## src/rtl/noc_pkg.sv

```systemverilog
// Shared NoC definitions: flit type bits, port direction codes, per-VC states and XY routing.
// Purely combinational helpers; no latency, no flow control.
package noc_pkg;

  localparam int FT_HOF = 0;
  localparam int FT_BOF = 1;
  localparam int FT_EOF = 2;

  localparam logic [2:0] DIR_S = 3'd0;
  localparam logic [2:0] DIR_W = 3'd1;
  localparam logic [2:0] DIR_N = 3'd2;
  localparam logic [2:0] DIR_E = 3'd3;
  localparam logic [2:0] DIR_L = 3'd4;

  typedef enum logic [1:0] {
    VC_IDLE,
    VC_ROUTE,
    VC_VCREQ,
    VC_ACTIVE
  } vc_state_t;

  // X is resolved before Y; an exact address match ejects locally.
  function automatic logic [2:0] xy_route(input logic [7:0] dx, input logic [7:0] dy,
                                          input logic [7:0] ax, input logic [7:0] ay);
    if (dx > ax)      return DIR_E;
    else if (dx < ax) return DIR_W;
    else if (dy > ay) return DIR_N;
    else if (dy < ay) return DIR_S;
    else              return DIR_L;
  endfunction

endpackage

```

## src/rtl/sync_vc_inpbuf_if.sv

```systemverilog
// Upstream link and allocator-facing signals of one router input port.
// master = router/upstream side, slave = input buffer.
interface sync_vc_inpbuf_if #(
  parameter int DW  = 32,
  parameter int VCN = 2,
  parameter int SN  = 5,
  parameter int FT  = 3
);
  logic                     div;
  logic [DW-1:0]            di;
  logic [FT-1:0]            dit;
  logic [VCN-1:0]           divc;
  logic [VCN-1:0]           cr;
  logic [VCN-1:0][SN-1:0]   vcr;
  logic [VCN-1:0]           vcra;
  logic [VCN-1:0]           swr;
  logic [VCN-1:0]           swa;
  logic [VCN-1:0][DW-1:0]   dout;
  logic [VCN-1:0][FT-1:0]   dot;
  logic [VCN-1:0][SN-1:0]   dortg;

  modport master (
    output div, di, dit, divc, vcra, swa,
    input  cr, vcr, swr, dout, dot, dortg
  );

  modport slave (
    input  div, di, dit, divc, vcra, swa,
    output cr, vcr, swr, dout, dot, dortg
  );

endinterface

```

## src/rtl/vc_fifo.sv

```systemverilog
// Single-VC flit FIFO with wrap-bit pointers; head visible combinationally the cycle after push.
// Caller must not push when full unless popping in the same cycle (pop frees the slot first).
module vc_fifo #(
  parameter int W     = 35,
  parameter int DEPTH = 4
) (
  input  logic         clk,
  input  logic         rst,
  input  logic         i_push,
  input  logic         i_pop,
  input  logic [W-1:0] i_wdat,
  output logic [W-1:0] o_rdat,
  output logic         o_full,
  output logic         o_empty
);

  localparam int AW = $clog2(DEPTH);

  logic [W-1:0] r_mem [DEPTH];
  logic [AW:0]  r_wptr;
  logic [AW:0]  r_rptr;
  logic         w_pop;

  assign o_empty = (r_wptr == r_rptr);
  assign o_full  = (r_wptr[AW] != r_rptr[AW]) && (r_wptr[AW-1:0] == r_rptr[AW-1:0]);
  assign w_pop   = i_pop & ~o_empty;
  assign o_rdat  = r_mem[r_rptr[AW-1:0]];

  always_ff @(posedge clk) begin
    if (rst) begin
      r_wptr <= '0;
      r_rptr <= '0;
    end else begin
      if (i_push) r_wptr <= r_wptr + (AW+1)'(1);
      if (w_pop)  r_rptr <= r_rptr + (AW+1)'(1);
    end
  end

  always_ff @(posedge clk) begin
    if (i_push) r_mem[r_wptr[AW-1:0]] <= i_wdat;
  end

endmodule

```

## src/rtl/sync_vc_inpbuf.sv

```systemverilog
// Router input port: per-VC FIFO, XY route, VC/switch requests, one-cycle credit per pop; head-to-swr >= 3 cycles.
// Writes are credit-governed (full-FIFO pushes dropped); SYNC_INPBUF_ERRCHK_EN enables the sticky err checker.
module sync_vc_inpbuf
  import noc_pkg::*;
#(
  parameter int DW    = 32,
  parameter int VCN   = 2,
  parameter int DEPTH = 4,
  parameter int DIR   = 0,
  parameter int SN    = 5,
  parameter int FT    = 3
) (
  input  logic               clk,
  input  logic               rst,
  input  logic [7:0]         addrx,
  input  logic [7:0]         addry,
  sync_vc_inpbuf_if.slave    bif,
  output logic               err
);

  localparam int FW = DW + FT;

  vc_state_t              r_state  [VCN];
  vc_state_t              w_nstate [VCN];
  logic [VCN-1:0]         w_push;
  logic [VCN-1:0]         w_wr;
  logic [VCN-1:0]         w_pop;
  logic [VCN-1:0]         w_full;
  logic [VCN-1:0]         w_empty;
  logic [VCN-1:0]         w_hd_hof;
  logic [VCN-1:0]         w_hd_eof;
  logic [VCN-1:0]         w_swr;
  logic [VCN-1:0]         r_cr;
  logic [VCN-1:0][FW-1:0] w_rdat;
  logic [VCN-1:0][2:0]    w_route;
  logic [VCN-1:0][SN-1:0] w_vcr;
  logic [VCN-1:0][SN-1:0] r_rtg;

  for (genvar v = 0; v < VCN; v++) begin : g_vc
    assign w_push[v] = bif.div & bif.divc[v];
    // A pop in the same cycle frees the slot, so a full FIFO may still accept.
    assign w_wr[v]   = w_push[v] & (~w_full[v] | w_pop[v]);

    vc_fifo #(.W(FW), .DEPTH(DEPTH)) u_fifo (
      .clk     (clk),
      .rst     (rst),
      .i_push  (w_wr[v]),
      .i_pop   (w_pop[v]),
      .i_wdat  ({bif.dit, bif.di}),
      .o_rdat  (w_rdat[v]),
      .o_full  (w_full[v]),
      .o_empty (w_empty[v])
    );

    assign bif.dout[v] = w_rdat[v][DW-1:0];
    assign bif.dot[v]  = w_rdat[v][FW-1:DW];
    assign w_hd_hof[v] = w_rdat[v][DW+FT_HOF];
    assign w_hd_eof[v] = w_rdat[v][DW+FT_EOF];
    assign w_route[v]  = xy_route(w_rdat[v][7:0], w_rdat[v][15:8], addrx, addry);
  end

  always_ff @(posedge clk) begin
    for (int v = 0; v < VCN; v++) begin
      if (rst) r_state[v] <= VC_IDLE;
      else     r_state[v] <= w_nstate[v];
    end
  end

  always_comb begin
    for (int v = 0; v < VCN; v++) begin
      w_nstate[v] = r_state[v];
      case (r_state[v])
        VC_IDLE:   if (!w_empty[v] && w_hd_hof[v]) w_nstate[v] = VC_ROUTE;
        VC_ROUTE:  w_nstate[v] = VC_VCREQ;
        VC_VCREQ:  if (bif.vcra[v]) w_nstate[v] = VC_ACTIVE;
        VC_ACTIVE: if (w_pop[v] && w_hd_eof[v]) w_nstate[v] = VC_IDLE;
        default:   w_nstate[v] = VC_IDLE;
      endcase
    end
  end

  always_comb begin
    for (int v = 0; v < VCN; v++) begin
      w_vcr[v] = '0;
      w_swr[v] = 1'b0;
      case (r_state[v])
        VC_VCREQ:  w_vcr[v] = r_rtg[v];
        VC_ACTIVE: w_swr[v] = ~w_empty[v];
        default:   ;
      endcase
    end
  end

  assign w_pop = w_swr & bif.swa;

  always_ff @(posedge clk) begin
    if (rst) begin
      r_rtg <= '0;
      r_cr  <= '0;
    end else begin
      r_cr <= w_pop;
      for (int v = 0; v < VCN; v++) begin
        if (r_state[v] == VC_ROUTE)       r_rtg[v] <= SN'(1) << w_route[v];
        else if (w_pop[v] && w_hd_eof[v]) r_rtg[v] <= '0;
      end
    end
  end

  assign bif.cr    = r_cr;
  assign bif.vcr   = w_vcr;
  assign bif.swr   = w_swr;
  assign bif.dortg = r_rtg;

`ifdef SYNC_INPBUF_ERRCHK_EN
  logic [VCN-1:0] r_last_eof;
  logic [VCN-1:0] w_err_vc;
  logic           w_divc_bad;
  logic           r_err;

  assign w_divc_bad = bif.div &&
                      ((bif.divc == '0) || ((bif.divc & (bif.divc - VCN'(1))) != '0));

  always_comb begin
    for (int v = 0; v < VCN; v++) begin
      w_err_vc[v] = 1'b0;
      if (w_push[v] && w_full[v] && !w_pop[v])                        w_err_vc[v] = 1'b1;
      if (r_state[v] == VC_IDLE && !w_empty[v] && !w_hd_hof[v])       w_err_vc[v] = 1'b1;
      if (w_push[v] && bif.dit[FT_HOF] && !r_last_eof[v])             w_err_vc[v] = 1'b1;
      if (DIR != 4 && r_state[v] == VC_ROUTE && w_route[v] == 3'(DIR)) w_err_vc[v] = 1'b1;
    end
  end

  always_ff @(posedge clk) begin
    if (rst) begin
      r_err      <= 1'b0;
      r_last_eof <= '1;
    end else begin
      r_err <= r_err | (|w_err_vc) | w_divc_bad;
      for (int v = 0; v < VCN; v++) begin
        if (w_push[v]) r_last_eof[v] <= bif.dit[FT_EOF];
      end
    end
  end

  assign err = r_err;
`else
  assign err = 1'b0;
`endif

endmodule
```

## src/flat_wrapper.sv

```systemverilog
// flat-port wrapper written by rule: the top's interface ports become plain ports
module sync_vc_inpbuf_flat import noc_pkg::*;
#(
  parameter int DW    = 32,
  parameter int VCN   = 2,
  parameter int DEPTH = 4,
  parameter int DIR   = 0,
  parameter int SN    = 5,
  parameter int FT    = 3
)
  (clk, rst, addrx, addry, err, bif_div, bif_di, bif_dit, bif_divc, bif_vcra, bif_swa, bif_cr, bif_vcr, bif_swr, bif_dout, bif_dot, bif_dortg);
  sync_vc_inpbuf_if #(.DW(DW), .VCN(VCN), .SN(SN), .FT(FT)) bif_i ();
  input  logic clk;
  input  logic rst;
  input  logic [7:0] addrx;
  input  logic [7:0] addry;
  output logic err;
  input wire logic [$bits(bif_i.div)-1:0] bif_div;
  input wire logic [$bits(bif_i.di)-1:0] bif_di;
  input wire logic [$bits(bif_i.dit)-1:0] bif_dit;
  input wire logic [$bits(bif_i.divc)-1:0] bif_divc;
  input wire logic [$bits(bif_i.vcra)-1:0] bif_vcra;
  input wire logic [$bits(bif_i.swa)-1:0] bif_swa;
  output wire logic [$bits(bif_i.cr)-1:0] bif_cr;
  output wire logic [$bits(bif_i.vcr)-1:0] bif_vcr;
  output wire logic [$bits(bif_i.swr)-1:0] bif_swr;
  output wire logic [$bits(bif_i.dout)-1:0] bif_dout;
  output wire logic [$bits(bif_i.dot)-1:0] bif_dot;
  output wire logic [$bits(bif_i.dortg)-1:0] bif_dortg;
  assign bif_i.div = bif_div;
  assign bif_i.di = bif_di;
  assign bif_i.dit = bif_dit;
  assign bif_i.divc = bif_divc;
  assign bif_i.vcra = bif_vcra;
  assign bif_i.swa = bif_swa;
  assign bif_cr = bif_i.cr;
  assign bif_vcr = bif_i.vcr;
  assign bif_swr = bif_i.swr;
  assign bif_dout = bif_i.dout;
  assign bif_dot = bif_i.dot;
  assign bif_dortg = bif_i.dortg;
  sync_vc_inpbuf #(.DW(DW), .VCN(VCN), .DEPTH(DEPTH), .DIR(DIR), .SN(SN), .FT(FT)) u_core (.clk(clk), .rst(rst), .addrx(addrx), .addry(addry), .bif(bif_i), .err(err));
endmodule
```

## config.mk

```make
export PLATFORM = asap7
export DESIGN_NAME = sync_vc_inpbuf_flat
export DESIGN_NICKNAME = d
export VERILOG_FILES = /design/src/rtl/noc_pkg.sv /design/src/rtl/sync_vc_inpbuf_if.sv /design/src/rtl/vc_fifo.sv /design/src/rtl/sync_vc_inpbuf.sv /design/src/flat_wrapper.sv
export SDC_FILE = /design/constraint.sdc
export NUM_CORES = 1
export LEC_CHECK = 0
export BUFFER_PORTS_ARGS = -buffer_cell BUFx2_ASAP7_75t_R
export CAP_MARGIN = 15
export CORE_ASPECT_RATIO = 1.1
export CORE_UTILIZATION = 50
export CORNER = TC
export CTS_BUF_LIST = BUFx4_ASAP7_75t_R
export CTS_CLUSTER_DIAMETER = 15
export DETAILED_ROUTE_END_ITERATION = 10
export HOLD_SLACK_MARGIN = 3.0
export PLACE_DENSITY_LB_ADDON = 0.25
export SLEW_MARGIN = 20
export SYNTH_ARGS = -nofsm -noshare
export SYNTH_HDL_FRONTEND = slang
export SYNTH_SLANG_ARGS = --single-unit
```

## constraint.sdc

```tcl
# times in ps, capacitances in fF
create_clock -name clk -period 414 [get_ports clk]
set_clock_uncertainty 15 [all_clocks]
set_input_delay 0 -clock clk [delete_from_list [all_inputs] [get_ports clk]]
set_output_delay 0 -clock clk [all_outputs]
set_load 0.5 [all_outputs]
```

* Yosys cells after proc, flatten, opt, wreduce, memory -nomap -nowiden
Memories as Yosys holds them, arrays and structs flattened. A register that Yosys moved wholly into a read port is not among the register bits.
Cells that the tools add are included.
** Operators by class
- Shifts and indexed selects :: 2
- Mux-type cells :: 37
- $add $sub $neg :: 4
- Order comparisons :: 8
- Reductions and logical operators :: 12
- Equal/unequal tests :: 12
- Bitwise operators :: 15
** Operators by type and width (count)
- $gt 8x8->1 :: 4
- $lt 8x8->1 :: 4
- $mux 5 :: 6
- $mux 2 :: 12
- $mux 3 :: 8
- $pmux 2 s4 :: 2
- $add 3x1->3 const B :: 4
- $shl 1x3->5 const A :: 2
- $mux 1 :: 9
- $eq 2x2->1 const B :: 4
- $and 1x1->1 :: 6
- $eq 3x3->1 :: 2
- $logic_and 1x1->1 :: 6
- $eq 2x1->1 const B :: 2
- $eq 2x2->1 :: 2
- $logic_not 2->1 :: 2
- $not 1->1 :: 4
- $or 1x1->1 :: 4
- $reduce_bool 2->1 :: 2
- $and 2x2->2 :: 1
- $logic_not 1->1 :: 2
- $ne 1x1->1 :: 2
** Word-level totals
- Memories kept :: 3
- Bits in registers :: 24
- Memory bits (writable) :: 284
- Word-level logic and storage cells :: 100
** Memory list
- u_core.g_vc[0].u_fifo.r_mem :: words 4, bits a word 35, rd ports 1, clocked after memory_dff 1, wr ports 1, RTL line vc_fifo.sv:19 : logic [W-1:0] r_mem [DEPTH];
- u_core.g_vc[1].u_fifo.r_mem :: words 4, bits a word 35, rd ports 1, clocked after memory_dff 1, wr ports 1, RTL line vc_fifo.sv:19
- u_core.r_state :: words 2, bits a word 2, rd ports 2, clocked after memory_dff 0, wr ports 2, RTL line sync_vc_inpbuf.sv:23 : vc_state_t r_state [VCN];

* Logic depth before layout (Yosys ltp)
Gate-level depths: netlist of the first run.
- Depth in word-level cells :: 8
- Mapped depth :: 12
- Gate-level depth less buffers :: 8

* Hierarchy
From an unflattened synthesis of the first run, not the netlist that was laid out.
** Unflattened totals
- Cell total of the unflattened synthesis :: 1758
- Area total of the unflattened synthesis :: 223.672 µm²
** By module, submodules not included
- vc_fifo at u_core.g_vc[0].u_fifo :: area each 99.406 µm², instances 1, cells each 763, sequential area each 43.157 µm²
- vc_fifo at u_core.g_vc[1].u_fifo :: area each 99.013 µm², instances 1, cells each 765, sequential area each 43.157 µm²
- sync_vc_inpbuf :: area each 25.253 µm², instances 1, cells each 230, sequential area each 4.666 µm²

* Worst setup path after synthesis of the first run
OpenSTA, ideal clock, no wires.
- Kind :: register to register
- Start :: register with a tool-made name
- End :: register u_core.r_rtg, in the netlist u_core.bif.dortg[9]
- Data arrival time :: 339.2 ps
- Path buffers :: 3
- Required time :: 381.2 ps
- Setup slack :: 42.0 ps
- Clock period less this slack :: 372.0 ps
- Stages on the path, launching flop included :: 11
- Cell sequence :: DFFHQNx1 > BUFx6f > BUFx3 > BUFx3 > OA211x2 > AOI21x1 > XNOR2x2 > NOR2x1 > AND4x1 > AND4x1 > OA21x2
** RTL lines
- end signal, assigned by index :: RTL line sync_vc_inpbuf.sv:103 : if (r_state[v] == VC_ROUTE) r_rtg[v] <= SN'(1) << w_route[v];
- end, declared :: RTL line sync_vc_inpbuf.sv:37 : logic [VCN-1:0][SN-1:0] r_rtg;

* Final worst setup path of the first run
- Start :: register u_core.g_vc[1].u_fifo.r_rptr[1]
- End :: memory u_core.g_vc[1].u_fifo.r_mem[1][27]
** Between the ends
- Longest elaborated chain between the ends :: 8
- Elaborated cells on any way between the ends :: 11
** RTL lines
- start, declared :: RTL line vc_fifo.sv:21 : logic [AW:0] r_rptr;
- start signal, assigned :: RTL line vc_fifo.sv:35 : if (w_pop) r_rptr <= r_rptr + (AW+1)'(1);
- $eq 3x3->1 :: RTL line vc_fifo.sv:24 : assign o_empty = (r_wptr == r_rptr);
- $not 1->1 :: RTL line sync_vc_inpbuf.sv:88 : VC_ACTIVE: w_swr[v] = ~w_empty[v];
- $mux 1 :: RTL line sync_vc_inpbuf.sv:86 : case (r_state[v])
- $and 2x2->2 :: RTL line sync_vc_inpbuf.sv:94 : assign w_pop = w_swr & bif.swa;
- $or 1x1->1 * :: RTL line sync_vc_inpbuf.sv:42 : assign w_wr[v] = w_push[v] & (~w_full[v] | w_pop[v]);
- $and 1x1->1 * :: RTL line sync_vc_inpbuf.sv:42
- $mux 1 * :: RTL line vc_fifo.sv:40 : if (i_push) r_mem[r_wptr[AW-1:0]] <= i_wdat;
- $mux 1 (not written as such) * :: RTL line vc_fifo.sv:40
- end, declared :: RTL line vc_fifo.sv:19
Every way passes the cells marked *; elsewhere a longest branch is shown, timed or not.

==> impl_metrics.py, run 1 <==
metrics = {
    "sta": {
        "slew_headroom_pct": 54.1,
        "drv_slew": 0,
        "fin_ws_ps": -0.919,
        "fmax_mhz": 2410,
        "worst_pin_slew_ps": 147,
        "fin_crit_ps": 415,
        "hold_viol": 0,
        "period_share_pct": 100,
        "setup_viol": 3,
    },
    "setup_path": {
        "cp_cell_sequence": "XOR2x1 -> OR3x2 -> AND3x2 -> OA211x2 -> NAND2x2 -> OR2x2 -> BUFx10 -> OA21x2",
        "worstPathMaxFanout": 70,
        "slowest_delay_ps": 67,
        "worstSetupPathType": "reg -> reg",
        "crit_buf_inv": 1,
        "critPathTopFamily": "simple AND/OR/NAND/NOR gates",
        "slowest_stage": "DFFHQNx1",
        "cp_data_arrival_time_ps": 486,
        "critPathCaptureType": "flip-flop",
        "required_ps": 485,
        "start_kind": "flip-flop",
    },
    "power_and_ir_drop": {
        "peakVddDrop_mv": 3.27,
        "total_power_mw": 2.88,
        "powerDensity_nw_per_um2": 10800,
        "total_leakage_power_nw": 241,
    },
    "global_route": {
        "overflow": 0,
        "grt_max_degree": 72,
        "grt_pass1_wl_um": 8210,
        "grt_usage_pct": 12.0,
        "first_global_vias": 15791,
    },
    "job": {
        "maxCapViolCount": 0,
    },
    "run_status": {
        "violations": "setup timing",
        "status": "complete, but fails checks",
    },
    "clocking": {
        "clkTransAtPathRegs_ps": 18,
        "htreeDepth": 2,
        "cts_tree": "done",
        "cts_root_buf": "BUFx4",
        "clock_latency_ps": 102,
        "cts_buffers": 55,
        "clock_sinks": 312,
        "cts_max_path_buffers": 3,
    },
    "placement": {
        "dp.cells": 1965,
        "dp_hpwl_um": 3340,
        "gp_congestion": 0.614,
        "io_buffers": 153,
    },
    "synth": {
        "synth_adder_area_share_pct": 0.707,
        "synth_simple_gate_area_share_pct": 22.0,
        "syn_nets": 1810,
        "synth.avg_cell_area_um2": 0.127,
        "synth_area_um2": 223,
        "synthDistinctLibCells": 41,
        "synthFlopType": "DFFHQNx1",
        "ys_seq_area_share_pct": 40.8,
        "synth_xor_area_share_pct": 3.69,
        "synth_compound_area_share_pct": 23.6,
        "netlist_instances": 1750,
        "yosys_warnings": 1,
        "synth_area_leaders": "DFFHQNx1 (41%), AO21x1 (12%), NOR2x1 (8.3%), NAND2x1 (6.0%), OA21x2 (4.1%)",
        "synth-seq-cells": 312,
        "synth_top_area_cell": "DFFHQNx1",
        "async_reset_ff_share_pct": 0,
        "synth_comb_area_leader": "compound AO/OA/AOI/OAI gates",
        "netlist.area_leader.share_pct": 40.8,
    },
    "floorplan": {
        "initial_core_util_pct": 50.7,
        "fp.dieW_um": 22.1,
        "dieArea_um2": 534,
        "ios": 155,
        "rows": 81,
        "core_area_um2": 439,
        "die_h_um": 24.1,
    },
    "finish": {
        "layout_commonest_cell": "BUFx2",
        "final_cell_mix": "BUFx2 (498), DFFHQNx1 (310), AO21x1 (300), NOR2x1 (211), NAND2x1 (152)",
        "drive_gt1_share_pct": 43.1,
        "finalNonFillerCells": 2411,
        "n_antenna_cell": 0,
        "syn_to_final_growth_pct": 19.7,
        "nNetsFinal": 2271,
    },
    "drt": {
        "ant_nets": 0,
        "drc_errors": 0,
        "routed_via_density": 7.08,
        "firstDrtPassIters": 4,
        "drt_iter0_markers": 243,
        "vias": 17068,
        "routedWlPerCell_um": 2.24,
        "routed_wirelength_um": 5400,
    },
    "min_path": {
        "min_path_type": "in -> reg",
    },
}
power by group:
group / switching (mW) / internal (mW) / total, mW
combinational: 0.316 / 0.490 / 0.806
sequential: 0.149 / 1.24 / 1.39
clock: 0.331 / 0.354 / 0.685
state kept, by name, summed over array words and instances, names as in the netlist, named ones only:
register / cells
u_core.g_vc.u_fifo.r_mem: 280
u_core.bif.dortg: 10
u_core.g_vc.u_fifo.r_rptr: 6
u_core.g_vc.u_fifo.r_wptr: 6
u_core.r_state: 4
u_core.bif.cr: 2
layer usage:
metal / up-vias / wire (µm) / track usage (%)
M7: - / 0 / 0
M6: 0 / 0 / 0
M5: 0 / 175 / 3.11
M4: 154 / 588 / 3.30
M3: 1014 / 2710 / 25.7
M2: 9213 / 1930 / 26.1
M1: 6687 / - / -
repair_timing:
action | CTS | global route
endpoints found under the hold margin | 312 | 5
pin swaps | 0 | 2
gates resized for setup | 3 | 26
setup endpoints to repair | 7 | 51
setup buffers | 0 | 6
hold buffers | 339 | 5
cloned | 0 | 1
cell families (layout without fill, tap and decap cells):
group	Yosys count	count (layout)
AND/OR/NAND/NOR	547	547
AO/OA/AOI/OAI	533	533
flip-flops	312	312
buffers and inverters	294	793
XOR/XNOR	51	51
adder cells (fa/ha/maj)	12	12
other	1	1
metrics by stage:
stage	area, µm²	util (%)	setup TNS [ps]	hold WS [ps]	worst slack [ps]
4_1_cts	265	60.2	0	3.04	0.322
3_3_place_gp	231	52.5	0	22.9	18.6
3_5_place_dp	231	52.5	0	23.3	8.30
6_report	267	60.7	-1.46	10.3	-0.919
5_1_grt	267	60.7	-2.17	3.01	-1.37
2_1_floorplan	223	-	0	-6.80	42.0
worst min-delay path, cell delays in order:
cell and delay (ps):
BUFx2 15, BUFx2 18, BUFx2 17, BUFx2 17, BUFx2 17, BUFx2 21
AND4x1 18, AO21x1 17
synthesized netlist by cell type, types with 6 or more instances:
cell type and n:
INVx1 148, OR3x1 12, DFFHQNx1 312, AO221x1 6
NAND2x1 154, AND3x1 33, AO21x1 302, OA21x2 89
BUFx12f 6, OA211x2 71, OR2x2 32, AND2x2 57
NOR2x1 211, OAI21x1 30, XNOR2x2 42, XOR2x2 6
BUFx3 24, BUFx2 89, BUFx6f 21, AND4x1 37
AOI21x1 23, MAJx2 12
worst paths after layout:
kind	startpoint	to	slack, ps	cells after the start
setup / recovery	u_core.g_vc[1].u_fifo.r_rptr[1]$_SDFFE_PP0P_	u_core.g_vc[1].u_fifo.r_mem[1][27]$_DFFE_PP_	-0.9	8
hold / removal	bif_di[16]	u_core.g_vc[1].u_fifo.r_mem[0][16]$_DFFE_PP_	10	8
setup reg to reg	u_core.g_vc[1].u_fifo.r_rptr[1]$_SDFFE_PP0P_	u_core.g_vc[1].u_fifo.r_mem[1][27]$_DFFE_PP_	-0.9	8
hold reg to reg	u_core.bif.dortg[1]$_SDFFE_PP0P_	u_core.bif.dortg[1]$_SDFFE_PP0P_	38	1
final cells by class:
cell class / instances / area, µm²
Timing Repair Buffer: 547 / 43.3
Inverter: 151 / 6.74
Multi-Input combinational cell: 1143 / 112
Sequential cell: 312 / 91.0
Tap cell: 162 / 4.72
Tie cell: 1 / 0.0437
Fill cell: 2290 / 173
Clock buffer: 81 / 8.27
Clock inverter: 14 / 0.846
Note: power is estimated with default switching activity, not from simulation.
==> run 2: changes to the inputs <==
--- a/config.mk
+++ b/config.mk
@@ -5,6 +5,7 @@
 export SDC_FILE = /design/constraint.sdc
 export NUM_CORES = 1
 export LEC_CHECK = 0
+export ABC_AREA = 1
 export BUFFER_PORTS_ARGS = -buffer_cell BUFx2_ASAP7_75t_R
 export CAP_MARGIN = 15
 export CORE_ASPECT_RATIO = 1.1
==> run 2 against run 1 <==
Net effect: the run still ends with setup timing unresolved; design area grew 7.7%; via count grew 5.9%; synthesized cell count grew 11%; final cell count grew 10%; core utilization shrank 0.99 points; hold slack lost 0.26 ps; fmax shrank 1.3%; register-to-register slack lost 5 ps; routed wire length grew 3.6%; worst setup slack lost 5.3 ps; sequential share of layout area shrank 2.4 points; critical endpoint is now u_core.bif.dortg[4]$_SDFFE_PP0P_.
==> impl_metrics.py, run 2 <==
metrics = {
    "run_status": {
        "status": "complete, but fails checks",
        "violations": "setup timing",
    },
    "synth": {
        "yosys_warnings": 1,
        "synth_adder_area_share_pct": 0.108,
        "synth_comb_area_leader": "compound AO/OA/AOI/OAI gates",
        "syn_nets": 1994,
        "synth_simple_gate_area_share_pct": 25.2,
        "synth_area_leaders": "DFFHQNx1 (37%), AO21x1 (15%), NOR2x1 (15%), OAI21x1 (5.3%), NAND2x1 (4.9%)",
        "ys_seq_area_share_pct": 37.5,
        "synth-seq-cells": 312,
        "synth.avg_cell_area_um2": 0.126,
        "synth_compound_area_share_pct": 27.2,
        "synthFlopType": "DFFHQNx1",
        "synthDistinctLibCells": 36,
        "synth_xor_area_share_pct": 0.672,
        "netlist_instances": 1934,
        "synth_commonest_cells": "AO21x1 (403), NOR2x1 (403), DFFHQNx1 (312)",
        "synth_area_um2": 243,
        "synth_top_area_cell": "DFFHQNx1",
        "netlist.area_leader.share_pct": 37.5,
        "async_reset_ff_share_pct": 0,
    },
    "floorplan": {
        "rows": 85,
        "dieArea_um2": 578,
        "ios": 155,
        "die_h_um": 25.1,
        "fp.dieW_um": 23.0,
        "core_area_um2": 481,
        "initial_core_util_pct": 50.5,
    },
    "drt": {
        "drc_errors": 0,
        "firstDrtPassIters": 4,
        "routed_wirelength_um": 5600,
        "ant_nets": 0,
        "vias": 18069,
        "routed_via_density": 6.81,
        "routedWlPerCell_um": 2.11,
        "drt_iter0_markers": 275,
    },
    "placement": {
        "dp_hpwl_um": 3560,
        "gp_congestion": 0.583,
        "io_buffers": 153,
    },
    "setup_path": {
        "critPathCaptureType": "flip-flop",
        "worstSetupPathType": "reg -> reg",
        "cp_data_arrival_time_ps": 496,
        "worstPathMaxFanout": 101,
        "reg2reg_depth": 13,
        "slowest_stage": "DFFHQNx3",
        "required_ps": 490,
        "slowest_delay_ps": 81,
        "start_kind": "flip-flop",
        "cp_cell_sequence": "BUFx12f -> NAND2x1 -> AOI21x1 -> OAI21x1 -> BUFx2 -> AOI21x1 -> BUFx2 -> NAND2x1 -> NOR2x1 -> BUFx2 -> BUFx2 -> NAND3x1 -> AOI21x1",
        "crit_path_frequent_cell": "BUFx2",
    },
    "power_and_ir_drop": {
        "peakVddDrop_mv": 3.92,
        "powerDensity_nw_per_um2": 10300,
        "total_power_mw": 2.95,
        "total_leakage_power_nw": 251,
    },
    "finish": {
        "final_cell_mix": "BUFx2 (525), AO21x1 (403), NOR2x1 (398), DFFHQNx1 (306), INVx1 (141)",
        "utilization_pct": 59.7,
        "nNetsFinal": 2501,
        "syn_to_final_growth_pct": 18.1,
        "multiInputGateArea_um2": 130,
        "drive_gt1_share_pct": 34.1,
        "fill_cells": 2526,
        "largest_reg_flops": 280,
        "layout_commonest_cell": "BUFx2",
        "n_antenna_cell": 0,
        "regArea_um2": 91.1,
    },
    "job": {
        "maxCapViolCount": 0,
    },
    "sta": {
        "fmax_mhz": 2380,
        "slew_headroom_pct": 54.9,
        "period_share_pct": 101,
        "worst_pin_slew_ps": 144,
        "fin_ws_ps": -6.19,
        "hold_viol": 0,
        "rsz0062_at_grt": "yes",
        "setup_viol": 2,
        "drv_slew": 0,
        "fin_crit_ps": 420,
    },
    "global_route": {
        "overflow": 0,
        "first_global_vias": 17390,
        "grt_max_degree": 102,
        "grt_pass1_wl_um": 8770,
        "grt_usage_pct": 11.6,
    },
    "min_path": {
        "holdCritStartpoint": "addrx[3]",
        "hold_depth": 10,
        "min_path_type": "in -> reg",
    },
    "clocking": {
        "htreeDepth": 2,
        "clkTransAtPathRegs_ps": 17,
        "clock_latency_ps": 103,
        "cts_buffers": 55,
        "cts_tree": "done",
        "cts_root_buf": "BUFx4",
        "clock_sinks": 312,
        "cts_max_path_buffers": 3,
    },
}
## run 2: final timing paths
path / to / slack, ps
max: u_core.bif.dortg[4]$_SDFFE_PP0P_ / -6
min: u_core.bif.dortg[8]$_SDFFE_PP0P_ / 10
max reg2reg: u_core.bif.dortg[4]$_SDFFE_PP0P_ / -6
min reg2reg: u_core.g_vc[1].u_fifo.r_wptr[2]$_SDFFE_PP0P_ / 47
## run 2: logic make-up (layout without fill, tap and decap cells)
kind of cell | after synthesis | in the layout
other | 1 | 1
adders and majority gates | 2 | 2
AOI/OAI and AO/OA | 671 | 671
buffers and inverters | 269 | 819
and+or+nand+nor | 669 | 669
DFF | 312 | 312
xor gates and xnor gates | 10 | 10
## run 2: worst max-delay path, delay by kind of cell (launching register included)
kind / cells / cell delay [ps]
buffers and inverters: 5 / 122
and+or+nand+nor: 4 / 90
DFF: 1 / 81
AOI/OAI and AO/OA: 4 / 64
## run 2: what timing repair did
item	in CTS	in global routing
resized for setup	0	31
hold endpoints to repair	312	2
hold buffers	370	2
setup buffers	0	11
setup endpoints to repair	0	67
## run 2: cell type report
cell class                      count  area share (%)
Timing Repair Buffer              574            15.7
Inverter                          145            2.28
Sequential cell                   312            31.7
Clock buffer                       91            3.24
Tap cell                          170            1.73
Tie cell                            1          0.0152
Multi-Input combinational cell   1352            45.2
Clock inverter                      9           0.183
## run 2: routing by layer
| layer | track usage, % | wire length (µm) | part of all wire (%) | up-vias |
|---|---|---|---|---|
| M6 | 0 | 0 | 0 | 0 |
| M5 | 2.80 | 171 | 3.1 | 0 |
| M1 | - | - | - | 7314 |
| M2 | 24.1 | 1940 | 35 | 9755 |
| M3 | 26.7 | 3040 | 54 | 823 |
| M7 | 0 | 0 | 0 | - |
| M4 | 2.30 | 443 | 7.9 | 177 |
## run 2: stage by stage
step / cells / area (µm²) / setup WS, ps / TNS (ps) / hold WS [ps]
floorplan: 1934 / 243 / 92.7 / 0 / -6.80
global placement: 2170 / 248 / 23.7 / 0 / 23.2
finish: 2654 / 287 / -6.19 / -8.92 / 10.1
CTS: 2640 / 284 / 3.07 / 0 / 4.08
detailed placement: 2170 / 248 / 24.0 / 0 / 23.1
global route: 2654 / 287 / -9.44 / -27.1 / 3.64
## run 2: power breakdown
group | switching (mW) | leakage (nW) | total, mW | internal [mW]
registers | 0.163 | 70.8 | 1.40 | 1.24
clock network | 0.332 | 11.3 | 0.724 | 0.392
logic | 0.368 | 169 | 0.828 | 0.460
total | 0.863 | 251 | 2.95 | 2.09
==> run 3: changes to the inputs <==
--- a/config.mk
+++ b/config.mk
@@ -8,7 +8,6 @@
 export ABC_AREA = 1
 export BUFFER_PORTS_ARGS = -buffer_cell BUFx2_ASAP7_75t_R
 export CAP_MARGIN = 15
-export CORE_ASPECT_RATIO = 1.1
 export CORE_UTILIZATION = 50
 export CORNER = TC
 export CTS_BUF_LIST = BUFx4_ASAP7_75t_R
==> run 3 against run 2 <==
Net effect: sequential share of layout area rose by 0.41 points; routed wire length fell by 1.4%; clock-buffer cell count fell by 6; hold slack got worse by 2.6 ps; critical path type unchanged; critical path depth fell by 3; the flow still finishes with violations (setup timing); combinational power fell by 1%; worst setup slack got worse by 2.0 ps.
==> impl_metrics.py, run 3 (synthesis gave the netlist of run 2 again) <==
metrics = {
    "placement": {
        "dp_hpwl_um": 3530,
        "io_buffers": 153,
        "gp_congestion": 0.546,
        "dp_worst_setup_slack_ps": 41.1,
    },
    "finish": {
        "utilization_pct": 58.9,
        "layout_commonest_cell": "BUFx2",
        "final_cell_mix": "BUFx2 (495), AO21x1 (403), NOR2x1 (398), DFFHQNx1 (307), INVx1 (140)",
        "fill_cells": 2581,
        "largest_reg_flops": 280,
        "n_antenna_cell": 0,
        "nNetsFinal": 2459,
        "syn_to_final_growth_pct": 16.6,
        "drive_gt1_share_pct": 32.8,
    },
    "setup_path": {
        "regToRegSetupSlack_ps": -8,
        "slowest_delay_ps": 76,
        "crit_path_frequent_cell": "BUFx2",
        "critPathTopFamily": "simple AND/OR/NAND/NOR gates",
        "critPathCaptureType": "flip-flop",
        "slowest_stage": "DFFHQNx1",
        "required_ps": 495,
        "reg2reg_depth": 10,
        "r2r-end": "u_core.g_vc[0].u_fifo.r_mem[1][17]$_DFFE_PP_",
        "start_kind": "flip-flop",
        "cp-startpoint": "u_core.g_vc[0].u_fifo.r_wptr[1]$_SDFFE_PP0P_",
        "r2r-start": "u_core.g_vc[0].u_fifo.r_wptr[1]$_SDFFE_PP0P_",
        "cp_cell_sequence": "XNOR2x1 -> NAND2x1 -> AOI211x1 -> BUFx2 -> OR4x2 -> NOR2x2 -> BUFx10 -> NOR2x1 -> AO21x1 -> BUFx2",
        "worstSetupPathType": "reg -> reg",
        "crit_buf_inv": 3,
        "cp_data_arrival_time_ps": 503,
        "worstPathMaxFanout": 70,
    },
    "min_path": {
        "holdCritStartpoint": "addrx[2]",
        "min_path_type": "in -> reg",
        "hold_depth": 10,
        "worstHoldEndpoint": "u_core.bif.dortg[7]$_SDFFE_PP0P_",
    },
    "floorplan": {
        "fp.dieW_um": 24.0,
        "core_area_um2": 481,
        "die_h_um": 24.0,
        "rows": 81,
        "ios": 155,
        "initial_core_util_pct": 50.5,
        "dieArea_um2": 578,
    },
    "drt": {
        "routed_wirelength_um": 5520,
        "routedWlPerCell_um": 2.13,
        "routed_via_density": 6.88,
        "drt_iter0_markers": 309,
        "drc_errors": 0,
        "firstDrtPassIters": 3,
        "ant_nets": 0,
        "vias": 17852,
    },
    "power_and_ir_drop": {
        "p_int_mw": 2.06,
        "sw_frac_of_total_pct": 29.4,
        "total_leakage_power_nw": 247,
        "clockPowerShare_pct": 23.7,
        "p_sw_uw": 856,
        "peakVddDrop_mv": 4.54,
        "powerDensity_nw_per_um2": 10300,
        "power_frac_seq_pct": 48.2,
        "total_power_mw": 2.91,
        "combPwrFrac_pct": 28.0,
    },
    "global_route": {
        "grt_usage_pct": 11.2,
        "grt_pass1_wl_um": 8510,
        "grt_max_degree": 83,
        "overflow": 0,
        "first_global_vias": 16928,
    },
    "sta": {
        "fin_ws_ps": -8.21,
        "drv_slew": 0,
        "fin_crit_ps": 422,
        "hold-worst-slack_ps": 7.45,
        "setup_viol": 8,
        "fmax_mhz": 2370,
        "tns_ps": -31.0,
        "worst_pin_slew_ps": 215,
        "hold_viol": 0,
        "rsz0062_at_grt": "yes",
        "slew_headroom_pct": 32.8,
        "period_share_pct": 102,
    },
    "clocking": {
        "cts_max_path_buffers": 3,
        "cts_root_buf": "BUFx4",
        "cts_tree": "done",
        "clock_sinks": 312,
        "clock_latency_ps": 103,
        "clkTransAtPathRegs_ps": 18,
        "cts_buffers": 55,
        "htreeDepth": 2,
    },
    "job": {
        "maxCapViolCount": 0,
    },
    "run_status": {
        "status": "complete, but fails checks",
        "violations": "setup timing",
    },
}
run 3: layout make-up:
type / count / area, µm² / share of cell area (%)
Tie cell: 1 / 0.0437 / 0.0154
Timing Repair inverter: 1 / 0.0875 / 0.0309
Clock inverter: 7 / 0.437 / 0.154
Multi-Input combinational cell: 1352 / 130 / 45.8
Clock buffer: 85 / 8.68 / 3.06
Timing Repair Buffer: 531 / 41.8 / 14.7
Tap cell: 162 / 4.72 / 1.67
Sequential cell: 312 / 91.1 / 32.2
Inverter: 145 / 6.59 / 2.33
run 3: worst max path at each step:
stage                     cells after the start  slack (ps)                                            to
after floorplan                              13          93              u_core.bif.dortg[1]$_SDFFE_PP0P_
after global placement                       12          41              u_core.bif.dortg[2]$_SDFFE_PP0P_
after detailed placement                     12          41              u_core.bif.dortg[2]$_SDFFE_PP0P_
after CTS                                     6           2                                  bif_dout[21]
after global routing                         10         -18  u_core.g_vc[0].u_fifo.r_mem[1][17]$_DFFE_PP_
final                                        10          -8  u_core.g_vc[0].u_fifo.r_mem[1][17]$_DFFE_PP_
run 3: tightest hold or removal path, delay by kind of cell:
| kind | cells | cell delay, ps |
|---|---|---|
| buffers and inverters | 3 | 54 |
| AOI/OAI and AO/OA | 2 | 19 |
| and+or+nand+nor | 5 | 65 |
run 3: what timing repair did:
item | 4_1_cts | 5_1_grt
gates resized for setup | 0 | 36
endpoints found under the hold margin | 312 | 1
endpoints found under the setup margin | 0 | 33
setup buffers | 0 | 3
hold buffers | 342 | 1
run 3: per-layer routing:
| layer | GRT usage, % | vias up | routed length [µm] |
|---|---|---|---|
| M5 | 2.77 | 0 | 164 |
| M1 | - | 7221 | - |
| M4 | 2.87 | 166 | 476 |
| M7 | 0 | - | 0 |
| M2 | 25.1 | 9650 | 2110 |
| M6 | 0 | 0 | 0 |
| M3 | 23.8 | 815 | 2770 |
run 3: per-stage QoR:
stage,std cells,instance area (µm²)
after floorplan,1934,243
after global placement,2156,247
after detailed placement,2156,247
after CTS,2590,281
after global routing,2596,283
final,2596,283
run 3: power by group through the flow:
stage	Combinational (mW)	Clock, mW	Sequential (mW)
after floorplan	0.631	0	1.42
after global placement	0.732	0	1.43
after detailed placement	0.739	0	1.43
after CTS	0.813	0.696	1.40
after global routing	0.862	0.730	1.42
final	0.816	0.691	1.41
